[src/rtl/wav_dfi_sideband_arb_pkg.sv]
// rtl/wav_dfi_sideband_arb_pkg.sv - shared types and timing defaults for the DFI sideband arbiter
// Contents: arbiter state encoding, IDLE grant priority encoder, default handshake timing.
package wav_dfi_sideband_arb_pkg;

    localparam int DEF_TPHYUPD_RESP = 16;
    localparam int DEF_TLP_RESP     = 8;
    localparam int DEF_TCTRLUPD_MIN = 4;
    localparam int DEF_TCTRLUPD_MAX = 64;

    typedef enum logic [2:0] {
        ST_IDLE      = 3'd0,
        ST_PHYUPD    = 3'd1,
        ST_PHYMSTR   = 3'd2,
        ST_CTRLUPD   = 3'd3,
        ST_LP_REQ    = 3'd4,
        ST_LP_ACTIVE = 3'd5,
        ST_LP_EXIT   = 3'd6
    } arb_state_e;

    typedef enum logic [2:0] {
        GNT_NONE    = 3'd0,
        GNT_PHYUPD  = 3'd1,
        GNT_PHYMSTR = 3'd2,
        GNT_CTRLUPD = 3'd3,
        GNT_LP      = 3'd4
    } grant_e;

    // PHY-initiated handshakes always beat MC-initiated ones.
    function automatic grant_e pick_grant(input logic phyupd, input logic phymstr,
                                          input logic ctrlupd, input logic lp);
        if (phyupd)       return GNT_PHYUPD;
        else if (phymstr) return GNT_PHYMSTR;
        else if (ctrlupd) return GNT_CTRLUPD;
        else if (lp)      return GNT_LP;
        else              return GNT_NONE;
    endfunction

    function automatic int max4(input int a, input int b, input int c, input int d);
        int m;
        m = a;
        if (b > m) m = b;
        if (c > m) m = c;
        if (d > m) m = d;
        return m;
    endfunction

endpackage

[src/rtl/wav_dfi_resp_timer.sv]
// rtl/wav_dfi_resp_timer.sv - saturating handshake response timer
// Ports: clock, reset (async active-low), load (clear count to 0), enable (count up),
//        count (current value, saturates at LIMIT), expired (1-cycle pulse when LIMIT is reached).
module wav_dfi_resp_timer #(
    parameter int WIDTH = 7,
    parameter int LIMIT = 16
) (
    input  logic             clock,
    input  logic             reset,
    input  logic             load,
    input  logic             enable,
    output logic [WIDTH-1:0] count,
    output logic             expired
);

    localparam logic [WIDTH-1:0] LIM      = WIDTH'(LIMIT);
    localparam logic [WIDTH-1:0] LIM_LAST = WIDTH'(LIMIT - 1);
    localparam logic [WIDTH-1:0] ONE      = WIDTH'(1);

    always_ff @(posedge clock or negedge reset) begin
        if (!reset) begin
            count   <= '0;
            expired <= 1'b0;
        end else begin
            expired <= 1'b0;
            if (load) begin
                count <= '0;
            end else if (enable && (count != LIM)) begin
                count   <= count + ONE;
                expired <= (count == LIM_LAST);
            end
        end
    end

endmodule

[src/rtl/wav_dfi_sideband_arb.sv]
// rtl/wav_dfi_sideband_arb.sv - MC-side arbiter for DFI ctrlupd/phyupd/phymstr/lp sideband handshakes
// Ports:
//   clock, reset (async active-low)
//   init_start, mc_cmd_idle, mc_ctrlupd_req, mc_lp_req, mc_lp_wakeup[5:0]  - MC scheduler side inputs
//   mc_ctrlupd_gnt, mc_lp_gnt, mc_lp_denied, mc_phy_hold                  - MC scheduler side outputs
//   dfi_ctrlupd_req/ack, dfi_phyupd_req/type/ack, dfi_phymstr_req/ack,
//   dfi_lp_ctrl_req/wakeup/ack, dfi_lp_data_req/wakeup/ack                 - DFI boundary
//   arb_state[2:0] (debug), err_phyupd_late (pulse on late phyupd ack)
module wav_dfi_sideband_arb
    import wav_dfi_sideband_arb_pkg::*;
#(
    parameter int TPHYUPD_RESP = DEF_TPHYUPD_RESP,
    parameter int TLP_RESP     = DEF_TLP_RESP,
    parameter int TCTRLUPD_MIN = DEF_TCTRLUPD_MIN,
    parameter int TCTRLUPD_MAX = DEF_TCTRLUPD_MAX
) (
    input  logic       clock,
    input  logic       reset,
    input  logic       init_start,
    input  logic       mc_cmd_idle,
    input  logic       mc_ctrlupd_req,
    input  logic       mc_lp_req,
    input  logic [5:0] mc_lp_wakeup,
    output logic       mc_ctrlupd_gnt,
    output logic       mc_lp_gnt,
    output logic       mc_lp_denied,
    output logic       mc_phy_hold,
    output logic       dfi_ctrlupd_req,
    input  logic       dfi_ctrlupd_ack,
    input  logic       dfi_phyupd_req,
    input  logic [1:0] dfi_phyupd_type,
    output logic       dfi_phyupd_ack,
    input  logic       dfi_phymstr_req,
    output logic       dfi_phymstr_ack,
    output logic       dfi_lp_ctrl_req,
    output logic [5:0] dfi_lp_ctrl_wakeup,
    input  logic       dfi_lp_ctrl_ack,
    output logic       dfi_lp_data_req,
    output logic [5:0] dfi_lp_data_wakeup,
    input  logic       dfi_lp_data_ack,
    output logic [2:0] arb_state,
    output logic       err_phyupd_late
);

    localparam int CNT_W = $clog2(max4(TPHYUPD_RESP, TLP_RESP, TCTRLUPD_MIN, TCTRLUPD_MAX)) + 1;

    // Timers start counting on the cycle after the request rises, so "held N cycles"
    // corresponds to a count of N-1 at the deciding edge.
    localparam logic [CNT_W-1:0] CU_MIN_LAST = CNT_W'(TCTRLUPD_MIN - 1);
    localparam logic [CNT_W-1:0] CU_MAX_LAST = CNT_W'(TCTRLUPD_MAX - 1);
    localparam logic [CNT_W-1:0] LP_LAST     = CNT_W'(TLP_RESP - 1);

    arb_state_e       state;
    logic             lp_blocked;
    logic [CNT_W-1:0] cu_cnt;
    logic [CNT_W-1:0] lp_cnt;
    logic [CNT_W-1:0] phy_cnt_unused;
    logic             cu_exp_unused;
    logic             lp_exp_unused;
    logic             unused_phyupd_type;
    logic             lp_acks_low;
    logic             cu_drop;
    grant_e           grant;

    assign unused_phyupd_type = ^dfi_phyupd_type;
    assign arb_state          = state;
    assign lp_acks_low        = !dfi_lp_ctrl_ack && !dfi_lp_data_ack;

    assign cu_drop = ((cu_cnt >= CU_MIN_LAST) && !mc_ctrlupd_req) || (cu_cnt >= CU_MAX_LAST);

    assign grant = pick_grant(dfi_phyupd_req,
                              dfi_phymstr_req,
                              mc_ctrlupd_req && !dfi_ctrlupd_ack,
                              mc_lp_req && !lp_blocked && lp_acks_low);

    // phyupd response window runs from req rise until ack, regardless of arbiter state.
    wav_dfi_resp_timer #(.WIDTH(CNT_W), .LIMIT(TPHYUPD_RESP)) u_phyupd_timer (
        .clock   (clock),
        .reset   (reset),
        .load    (!dfi_phyupd_req || dfi_phyupd_ack),
        .enable  (1'b1),
        .count   (phy_cnt_unused),
        .expired (err_phyupd_late)
    );

    wav_dfi_resp_timer #(.WIDTH(CNT_W), .LIMIT(TCTRLUPD_MAX)) u_ctrlupd_timer (
        .clock   (clock),
        .reset   (reset),
        .load    (!dfi_ctrlupd_req),
        .enable  (1'b1),
        .count   (cu_cnt),
        .expired (cu_exp_unused)
    );

    wav_dfi_resp_timer #(.WIDTH(CNT_W), .LIMIT(TLP_RESP)) u_lp_timer (
        .clock   (clock),
        .reset   (reset),
        .load    (state != ST_LP_REQ),
        .enable  (1'b1),
        .count   (lp_cnt),
        .expired (lp_exp_unused)
    );

    always_ff @(posedge clock or negedge reset) begin
        if (!reset) begin
            state              <= ST_IDLE;
            lp_blocked         <= 1'b0;
            mc_ctrlupd_gnt     <= 1'b0;
            mc_lp_gnt          <= 1'b0;
            mc_lp_denied       <= 1'b0;
            mc_phy_hold        <= 1'b0;
            dfi_ctrlupd_req    <= 1'b0;
            dfi_phyupd_ack     <= 1'b0;
            dfi_phymstr_ack    <= 1'b0;
            dfi_lp_ctrl_req    <= 1'b0;
            dfi_lp_data_req    <= 1'b0;
            dfi_lp_ctrl_wakeup <= 6'd0;
            dfi_lp_data_wakeup <= 6'd0;
        end else begin
            mc_lp_denied <= 1'b0;
            mc_phy_hold  <= dfi_phyupd_req || dfi_phymstr_req ||
                            (state == ST_PHYUPD) || (state == ST_PHYMSTR);
            // A denied LP request stays blocked until the MC drops mc_lp_req.
            if (!mc_lp_req) lp_blocked <= 1'b0;

            if (init_start) begin
                mc_ctrlupd_gnt  <= 1'b0;
                mc_lp_gnt       <= 1'b0;
                dfi_ctrlupd_req <= 1'b0;
                dfi_phyupd_ack  <= 1'b0;
                dfi_phymstr_ack <= 1'b0;
                dfi_lp_ctrl_req <= 1'b0;
                dfi_lp_data_req <= 1'b0;
                case (state)
                    ST_LP_REQ, ST_LP_ACTIVE: state <= ST_LP_EXIT;
                    ST_LP_EXIT:              state <= lp_acks_low ? ST_IDLE : ST_LP_EXIT;
                    default:                 state <= ST_IDLE;
                endcase
            end else begin
                case (state)
                    ST_IDLE: begin
                        if (mc_cmd_idle) begin
                            case (grant)
                                GNT_PHYUPD:  state <= ST_PHYUPD;
                                GNT_PHYMSTR: state <= ST_PHYMSTR;
                                GNT_CTRLUPD: begin
                                    state           <= ST_CTRLUPD;
                                    dfi_ctrlupd_req <= 1'b1;
                                end
                                GNT_LP: begin
                                    state              <= ST_LP_REQ;
                                    dfi_lp_ctrl_req    <= 1'b1;
                                    dfi_lp_data_req    <= 1'b1;
                                    dfi_lp_ctrl_wakeup <= mc_lp_wakeup;
                                    dfi_lp_data_wakeup <= mc_lp_wakeup;
                                end
                                default: state <= ST_IDLE;
                            endcase
                        end
                    end
                    ST_PHYUPD: begin
                        dfi_phyupd_ack <= dfi_phyupd_req;
                        if (!dfi_phyupd_req) state <= ST_IDLE;
                    end
                    ST_PHYMSTR: begin
                        dfi_phymstr_ack <= dfi_phymstr_req;
                        if (!dfi_phymstr_req) state <= ST_IDLE;
                    end
                    ST_CTRLUPD: begin
                        mc_ctrlupd_gnt <= dfi_ctrlupd_ack;
                        if (dfi_ctrlupd_req) begin
                            if (cu_drop) dfi_ctrlupd_req <= 1'b0;
                        end else if (!dfi_ctrlupd_ack) begin
                            state          <= ST_IDLE;
                            mc_ctrlupd_gnt <= 1'b0;
                        end
                    end
                    ST_LP_REQ: begin
                        if (dfi_lp_ctrl_ack && dfi_lp_data_ack) begin
                            state     <= ST_LP_ACTIVE;
                            mc_lp_gnt <= 1'b1;
                        end else if (lp_cnt >= LP_LAST) begin
                            state           <= ST_LP_EXIT;
                            dfi_lp_ctrl_req <= 1'b0;
                            dfi_lp_data_req <= 1'b0;
                            mc_lp_denied    <= 1'b1;
                            lp_blocked      <= 1'b1;
                        end
                    end
                    ST_LP_ACTIVE: begin
                        if (!mc_lp_req || dfi_phyupd_req || dfi_phymstr_req) begin
                            state           <= ST_LP_EXIT;
                            dfi_lp_ctrl_req <= 1'b0;
                            dfi_lp_data_req <= 1'b0;
                            mc_lp_gnt       <= 1'b0;
                        end
                    end
                    ST_LP_EXIT: begin
                        if (lp_acks_low) state <= ST_IDLE;
                    end
                    default: state <= ST_IDLE;
                endcase
            end
        end
    end

endmodule
[config.mk]
export PLATFORM = ihp-sg13g2
export DESIGN_NAME = wav_dfi_sideband_arb
export DESIGN_NICKNAME = d
export VERILOG_FILES = /design/src/rtl/wav_dfi_sideband_arb_pkg.sv /design/src/rtl/wav_dfi_resp_timer.sv /design/src/rtl/wav_dfi_sideband_arb.sv
export SDC_FILE = /design/constraint.sdc
export NUM_CORES = 1
export LEC_CHECK = 0
export BUFFER_PORTS_ARGS = -buffer_cell sg13g2_buf_4
export CORE_AREA = 17 17 101 104
export CTS_BUF_LIST = sg13g2_buf_4
export DETAILED_ROUTE_END_ITERATION = 12
export DIE_AREA = 0 0 118 121
export PLACE_DENSITY = 0.85
export SYNTH_ARGS = -nofsm -noshare
export SYNTH_HDL_FRONTEND = slang
export SYNTH_SLANG_ARGS = --single-unit
[constraint.sdc]
create_clock -name clock -period 2.6 [get_ports clock]
set_clock_uncertainty 0.15 [all_clocks]
set_input_delay 0.26 -clock clock [delete_from_list [all_inputs] [get_ports clock]]
set_output_delay 0.26 -clock clock [all_outputs]
set_load 0.05 [all_outputs]
==> results of run 1 <==
==> worst max-delay path by stage <==
stage          slack, ns                  endpoint
5_1_grt             1.10  arb_state[2]$_DFFE_PN0P_
6_report            1.22  arb_state[0]$_DFFE_PN0P_
3_3_place_gp        1.11  arb_state[0]$_DFFE_PN0P_
3_5_place_dp        1.11  arb_state[1]$_DFFE_PN0P_
4_1_cts             1.21  arb_state[1]$_DFFE_PN0P_
2_1_floorplan       1.26  arb_state[0]$_DFFE_PN0P_
==> final cells by class <==
class	count	area [sq um]
sequential	40	1960
clock buffer	9	131
multi-input combinational	154	1620
timing repair buffer	53	682
fill	349	2510
inverter	8	43.5
==> logic make-up after synthesis <==
| family | share of synthesized area |
|---|---|
| compound gates | 0.0499 |
| flops | 0.523 |
| xor+xnor | 0.0697 |
| buf+inv | 0.0446 |
| mux | 0.0581 |
| simple gates | 0.255 |
==> critical path: cells and delay by family, from the launching register on <==
family        cells  cell delay (ns)
flops             1             0.27
simple gates      4             0.49
buf+inv           1             0.19
mux               1             0.18
==> power by group through the flow <==
stage | sequential [mW] | clock [mW] | combinational [mW]
floorplan | 1.05 | 0 | 0.238
global placement | 0.979 | 0 | 0.435
detailed placement | 0.983 | 0 | 0.441
CTS | 0.972 | 0.267 | 0.444
global route | 0.979 | 0.291 | 0.475
finish | 0.972 | 0.258 | 0.440
==> through the flow <==
step	hold slack, ns	setup WS, ns	utilization	cells
floorplan	0.127	1.26	-	214
global placement	0.147	1.11	0.620	255
global route	0.0650	1.10	0.639	264
CTS	0.0764	1.21	0.639	264
finish	0.0816	1.22	0.639	264
detailed placement	0.155	1.11	0.620	255
==> synth_stat cells, types with 5 or more instances <==
cell type / instances
o21ai_1: 10
nor4_1: 6
inv_1: 8
buf_1: 8
nor2b_1: 10
xor2_1: 9
xnor2_1: 9
nand2b_1: 9
dfrbpq_1: 40
nand2_1: 14
nand3_1: 9
nor3_1: 7
a21oi_1: 5
mux2_1: 12
nor2_1: 33
==> flip-flops by register name, summed over array words and instances, names as in the netlist <==
| name | cells |
|---|---|
| mc_phy_hold | 1 |
| mc_lp_denied | 1 |
| lp_blocked | 1 |
| dfi_ctrlupd_req | 1 |
| u_phyupd_timer.expired | 1 |
| mc_ctrlupd_gnt | 1 |
| dfi_lp_data_req | 1 |
| dfi_phymstr_ack | 1 |
| u_lp_timer.count | 7 |
| u_ctrlupd_timer.count | 7 |
| dfi_phyupd_ack | 1 |
| arb_state | 3 |
| mc_lp_gnt | 1 |
| dfi_lp_data_wakeup | 6 |
| u_phyupd_timer.count | 7 |
==> routing by layer <==
metal   vias up  global-route usage  wire length, um
Metal5        -                   0                0
Metal2      677               0.171             3330
Metal3       39               0.104             2840
Metal4        0                   0              220
Metal1      851                   -                -
==> flow_summary.toml, run 1 <==
[pwr]
combPwrFrac = 0.263
power_leakage_nw = 184
power.density_nw_per_um2 = 376
switchingPower_uw = 431
internal_power_mw = 1.24
clkPwrFrac = 0.154
p_sw_frac = 0.258
p_seq_frac = 0.582
irDropWorstVdd_mv = 2.96
p_total_mw = 1.67

[sta]
clock.fmax_ghz = 0.723
tns_ns = 0
hold_viol = 0
period_share = 0.532
layout_min_cycle_time_ns = 1.38
worstMarginPinSlew_ns = 0.305
slew_headroom = 0.878
rsz0062_at_grt = "false"
slew_viol_final = 0
drv_fanout = 0
setup_viol_count_final = 0

[place]
io_buffer_count = 41
gp_congestion = 0.472
hpwl_mm = 5.05
post_dp_cell_area_sq_um = 4310

[clock_network]
root_buffer = "buf_4"
cts_setup_buffers = 0
numCtsBuffers = 9
cts_num_sinks = 40
htree_levels = 3
clk_latency_ns = 0.22
post_cts_resized = 0
cts.path.max_buffers = 2
clkSlewWorstSetupHoldPaths_ns = 0.04
cts_tree = "done"
postCtsHoldBufs = 0

[final_layout]
fin_area_sq_um = 4440
fin_nets = 285
antenna_cells = 0
drive_above_1_share = 0.212
final_common_cell = "buf_4"
area_growth_pct = 18.4
final_cell_mix = "buf_4, dfrbpq_1, nor2_1"

[die]
tap_cells = 0
die_width_um = 118
initial_core_util = 0.539
dieHeight_um = 121
io_pins = 44
core_area_sq_um = 6950
rows = 22
die_area_sq_um = 14300

[detailed_routing]
drt_iter0_markers = 88
wire_per_inst_um = 24.2
routed_via_density = 5.94
wirelength_mm = 6.39
route.detailed.drc = 0
drtAntennaViolNets = 0
vias = 1567
first_pass_iters = 4

[grt]
antenna_found_initial = 0
grt_pass1_wl_mm = 10.2
grt_use_total = 0.0663
grt_overflow = 0
grt_pass1_vias = 1595
grt_max_degree = 9

[setup_path]
r2r_start = "arb_state[1]$_DFFE_PN0P_"
timing.critical_path.arrival_ns = 1.34
r2r_slack_ns = 1.22
crit_type = "flip-flop to flip-flop"
critPathCaptureType = "flip-flop"
path_max_fanout = 8
cp.required_ns = 2.56
start_kind = "flip-flop"
setup.worst_path.start = "arb_state[1]$_DFFE_PN0P_"
r2r-end = "arb_state[0]$_DFFE_PN0P_"
crit_chain = "buf_1 -> nand3b_1 -> nor3_1 -> nor4_2 -> nand3_1 -> mux2_1"
critPathMaxStageDelay_ns = 0.27
ff2ff_path_depth = 6
critPathSlowestCell = "dfrbpq_1"

[hold_path]
whs_endpoint = "dfi_lp_data_wakeup[0]$_DFFE_PN0P_"
hp-start = "mc_lp_wakeup[0]"
hold_class = "input port to flip-flop"
whs_path_depth = 2

[synthesis]
synth.area.top_cells = "dfrbpq_1, nor2_1, mux2_1"
synth_area_sq_um = 3750
yosysSeqAreaShare = 0.523
synth_cells = 214
synth.avg_cell_area_sq_um = 17.5
yosysTopAreaCell = "dfrbpq_1"
ys_seq_elements = 40
syn-num-nets = 233
ys_types = 31
yosys.area.top_type_share = 0.523
synth_top_flop_cell = "dfrbpq_1"
yosys_warnings = 1

[status]
status = "completed"

[job]
cap_violations = 0
(Power assumes the default switching activity.)
==> inputs of run 2 (changes only) <==
Settings changed: CORE_AREA 17 17 101 104 to 17 17 104 107, DIE_AREA 0 0 118 121 to 0 0 121 124, PLACE_DENSITY 0.85 to 0.84.
Clock period 2.6 ns to 1.13 ns, I/O delays scaled along.
==> flow_summary.toml, run 2 (same netlist as run 1, synthesis figures left out) <==
[final_layout]
largestRegisters = "u_ctrlupd_timer.count: 7 flops, u_lp_timer.count: 7 flops, u_phyupd_timer.count: 7 flops"
area_growth_pct = 36.3
fin_nets = 346
stdcell_count = 332
drive_above_1_share = 0.232
final_common_cell = "buf_1"
fin_area_sq_um = 5110
antenna_cells = 0
post-route-util = 0.680
final_cell_mix = "buf_1, buf_4, dfrbpq_1"

[sta]
drv_fanout = 0
tns_ns = -0.371
period_share = 1.07
clock.fmax_ghz = 0.828
layout_min_cycle_time_ns = 1.21
worstMarginPinSlew_ns = 0.237
slew_viol_final = 0
slew_headroom = 0.905
setup_viol_count_final = 9
hold_viol = 0
rsz0062_at_grt = "true"
layout_setup_ws_ns = -0.0779

[place]
post_dp_cell_area_sq_um = 4660
gp_congestion = 0.457
dp.cells = 299
io_buffer_count = 41
hpwl_mm = 5.59

[detailed_routing]
routed_via_density = 5.81
first_pass_iters = 4
wire_per_inst_um = 23.8
drt_iter0_markers = 138
vias = 1930
route.detailed.drc = 0
drtAntennaViolNets = 0
wirelength_mm = 7.90

[grt]
grt_max_degree = 9
antenna_found_initial = 0
grt_pass1_vias = 1895
grt_overflow = 0
grt_use_total = 0.0748
grt_pass1_wl_mm = 12.5

[setup_path]
critPathSlowestCell = "dfrbpq_2"
setup.worst_path.start = "arb_state[1]$_DFFE_PN0P_"
r2r_start = "arb_state[1]$_DFFE_PN0P_"
critPathMaxStageDelay_ns = 0.23
path_max_fanout = 8
crit_top_cell = "nor4_2"
cp.required_ns = 1.08
r2r_slack_ns = -0.08
r2r-end = "arb_state[1]$_DFFE_PN0P_"
ff2ff_path_depth = 6
setup.worst_path.end = "arb_state[1]$_DFFE_PN0P_"
start_kind = "flip-flop"
crit_chain = "buf_2 -> nand2_1 -> nor4_2 -> nor4_2 -> nand3_1 -> mux2_1"
critPathCaptureType = "flip-flop"
crit_type = "flip-flop to flip-flop"
timing.critical_path.arrival_ns = 1.16

[die]
tap_cells = 0
io_pins = 44
dieHeight_um = 124
die_area_sq_um = 15000
core_area_sq_um = 7510
die_width_um = 121
rows = 23
initial_core_util = 0.499

[pwr]
switchingPower_mw = 1.12
clkPwrFrac = 0.155
irDropWorstVdd_mv = 10.7
p_total_mw = 4.13
p_sw_frac = 0.272
power.density_nw_per_um2 = 808
combPwrFrac = 0.302
power_leakage_nw = 190
internal_power_mw = 3.01
p_seq_frac = 0.543

[clock_network]
root_buffer = "buf_4"
htree_levels = 3
cts_tree = "done"
cts_num_sinks = 40
cts.path.max_buffers = 2
numCtsBuffers = 9
clk_latency_ns = 0.22
clkSlewWorstSetupHoldPaths_ns = 0.04

[hold_path]
hold_class = "input port to flip-flop"

[status]
status = "finished with violations"
violations = "negative setup slack"

[job]
cap_violations = 0
run 2: worst max-delay path, delay by kind of cell, from the launching register on:
| family | cells | cell delay [ns] |
|---|---|---|
| flops | 1 | 0.23 |
| simple gates | 4 | 0.41 |
| mux | 1 | 0.18 |
| buf+inv | 1 | 0.12 |
run 2: per-stage QoR:
step                      setup slack [ns]  hold WS, ns
after floorplan                    -0.0854       0.0600
after global placement             -0.0387        0.133
after detailed placement           -0.0542        0.136
after CTS                          -0.0454      0.00646
after global routing                -0.117       0.0243
final                              -0.0779       0.0214
run 2: layout make-up:
class / instances / area (sq um)
flip-flops and latches: 40 / 1970
clock buffers: 9 / 131
clock inverters: 7 / 38.1
fillers: 342 / 2410
inverters: 8 / 43.5
repair buffers: 114 / 1250
multi-input cells: 154 / 1680
run 2: worst min-delay path by stage:
stage / startpoint / to / slack (ns) / cells past startpoint
6_report: mc_cmd_idle / dfi_lp_data_req$_DFFE_PN0P_ / 0.02 / 4
5_1_grt: mc_cmd_idle / dfi_ctrlupd_req$_DFFE_PN0P_ / 0.02 / 5
4_1_cts: mc_cmd_idle / dfi_lp_data_req$_DFFE_PN0P_ / 0.006 / 4
3_5_place_dp: init_start / mc_lp_gnt$_DFFE_PN0P_ / 0.14 / 2
3_3_place_gp: init_start / mc_lp_gnt$_DFFE_PN0P_ / 0.13 / 2
2_1_floorplan: reset / dfi_ctrlupd_req$_DFFE_PN0P_ / 0.06 / 0
run 2: power by group through the flow:
stage	Combinational (mW)	Sequential, mW	Clock (mW)
finish	1.25	2.24	0.641
global route	1.34	2.25	0.709
CTS	1.19	2.23	0.652
detailed placement	1.14	2.26	0
global placement	1.11	2.26	0
floorplan	0.546	2.43	0
run 2: timing repair:
item,CTS,global route
resized for setup,1,12
hold endpoints to repair,12,0
cloned,0,0
setup endpoints to repair,10,20
setup buffers,3,5
pin swaps,4,9
hold buffers,9,0
run 2: per-layer routing:
layer | GRT usage | vias up | wire length (um)
Metal4 | 0.00606 | 0 | 413
Metal3 | 0.0928 | 55 | 2710
Metal2 | 0.213 | 894 | 4780
Metal1 | - | 981 | -
Metal5 | 0 | - | 0
==> inputs of run 3 (changes only) <==
Settings changed: CORE_AREA 17 17 104 107 to 17 17 107 110, DIE_AREA 0 0 121 124 to 0 0 124 127, PLACE_DENSITY 0.84 to 0.83, SYNTH_HIERARCHICAL set to 1.
==> flow_summary.toml, run 3 <==
[place]
io_buffer_count = 41
hpwl_mm = 5.86
dpl_worst_slack_ns = -0.0446
dp.cells = 315
gp_congestion = 0.510
post_dp_cell_area_sq_um = 4780

[detailed_routing]
wirelength_mm = 7.95
route.detailed.drc = 0
drt_iter0_markers = 173
first_pass_iters = 4
routed_via_density = 5.91
wire_per_inst_um = 22.9
drtAntennaViolNets = 0
vias = 2056

[grt]
antenna_found_initial = 0
grt_max_degree = 9
grt_overflow = 0
grt_pass1_vias = 2003
grt_use_total = 0.0712
grt_pass1_wl_mm = 12.6

[final_layout]
fin_area_sq_um = 5180
antenna_cells = 0
post-route-util = 0.640
stdcell_count = 348
drive_above_1_share = 0.204
fin_nets = 362
final_cell_mix = "buf_4, buf_1, dfrbpq_1"
final_common_cell = "buf_4"
area_growth_pct = 32.1
largestRegisters = "u_ctrlupd_timer/count: 7 flops, u_lp_timer/count: 7 flops, u_phyupd_timer/count: 7 flops"

[sta]
slew_viol_final = 0
worstMarginPinSlew_ns = 0.239
layout_min_cycle_time_ns = 1.12
rsz0062_at_grt = "true"
clock.fmax_ghz = 0.891
hold_viol = 0
setup_viol_count_final = 0
drv_fanout = 0
layout_setup_ws_ns = 0.00804
tns_ns = 0
period_share = 0.993
slew_headroom = 0.905

[setup_path]
start_kind = "flip-flop"
cp.required_ns = 1.08
crit_type = "flip-flop to flip-flop"
path_max_fanout = 7
critPathCaptureType = "flip-flop"
timing.critical_path.arrival_ns = 1.07

[clock_network]
clk_latency_ns = 0.22
cts_tree = "done"
cts_num_sinks = 40
clkSlewWorstSetupHoldPaths_ns = 0.04
htree_levels = 3
cts.path.max_buffers = 2
root_buffer = "buf_4"
numCtsBuffers = 9

[pwr]
irDropWorstVdd_mv = 7.43
power_leakage_nw = 216
power.density_nw_per_um2 = 749

[job]
cap_violations = 0

[die]
die_area_sq_um = 15700
rows = 24
initial_core_util = 0.484
io_pins = 44
tap_cells = 0
die_width_um = 124
dieHeight_um = 127
core_area_sq_um = 8100

[synthesis]
synth_cells = 236
synth.avg_cell_area_sq_um = 16.6
synth_area_sq_um = 3920
yosys_warnings = 6

[hold_path]
hold_class = "input port to flip-flop"

[status]
status = "completed"
-- run 3: cell types whose count changed in the layout (fill, tap and decap cells not counted), sizes merged, moves of 4 or more --
cell,before,now
nand3,9,13
xnor2,9,4
nand2,14,21
or3,1,11
a21oi,5,15
o21ai,10,24
or2,1,5
tiehi,0,13
mux2,12,7
buf,114,98
nor3,10,4
nor2,34,20
-- run 3: per-stage QoR --
step                      hold slack, ns  power (mW)
final                             0.0212        3.88
after global placement             0.138        3.17
after detailed placement           0.137        3.20
after CTS                        0.00917        3.85
after global routing             0.00944        4.04
after floorplan                   0.0157        2.82
-- run 3: cell type report --
cell class,instances,area [sq um]
clock inverter,7,38.1
sequential,40,1970
clock buffer,9,131
tie,13,94.3
inverter,10,54.4
timing repair buffer,98,1130
multi-input combinational,171,1770
fill,412,2920
-- run 3: metal layers --
metal	track usage	share of wire	vias to the layer above	wire, um
Metal3	0.0989	0.40	80	3180
Metal1	-	-	1063	-
Metal2	0.201	0.56	913	4430
Metal4	0	0.043	0	340
Metal5	0	0	-	0
-- run 3: repair_timing --
| action | in CTS | in global routing |
|---|---|---|
| pin swaps | 1 | 6 |
| endpoints found under the setup margin | 4 | 13 |
| gates resized for setup | 1 | 5 |
| setup buffers | 0 | 8 |
| gates cloned | 0 | 0 |
| hold endpoints to repair | 10 | 0 |
| hold buffers | 9 | 0 |
-- run 3: worst paths after layout --
path	start	endpoint	slack (ns)	cells past startpoint
setup / recovery	arb_state[1]$_DFFE_PN0P_	arb_state[2]$_DFFE_PN0P_	0.008	5
hold / removal	mc_lp_req	lp_blocked$_DFF_PN0_	0.02	3
setup reg to reg	arb_state[1]$_DFFE_PN0P_	arb_state[2]$_DFFE_PN0P_	0.008	5
hold reg to reg	mc_ctrlupd_gnt$_DFFE_PN0P_	mc_ctrlupd_gnt$_DFFE_PN0P_	0.16	2
max in group asynchronous	reset	u_phyupd_timer/count[6]$_DFFE_PN0P_	0.20	3
min in group asynchronous	reset	mc_ctrlupd_gnt$_DFFE_PN0P_	0.32	2
-- run 3: power breakdown --
group	total (mW)	internal, mW	switching, mW
registers	2.19	2.09	0.103
clock network	0.629	0.311	0.319
logic	1.06	0.458	0.604
total	3.88	2.86	1.03
-- run 3: critical path, cell delays in order, from the launching register on --
cell,delay [ns]
dfrbpq_2,0.23
nor2_2,0.11
nand3b_1,0.13
o21ai_1,0.15
or2_1,0.15
o21ai_1,0.08
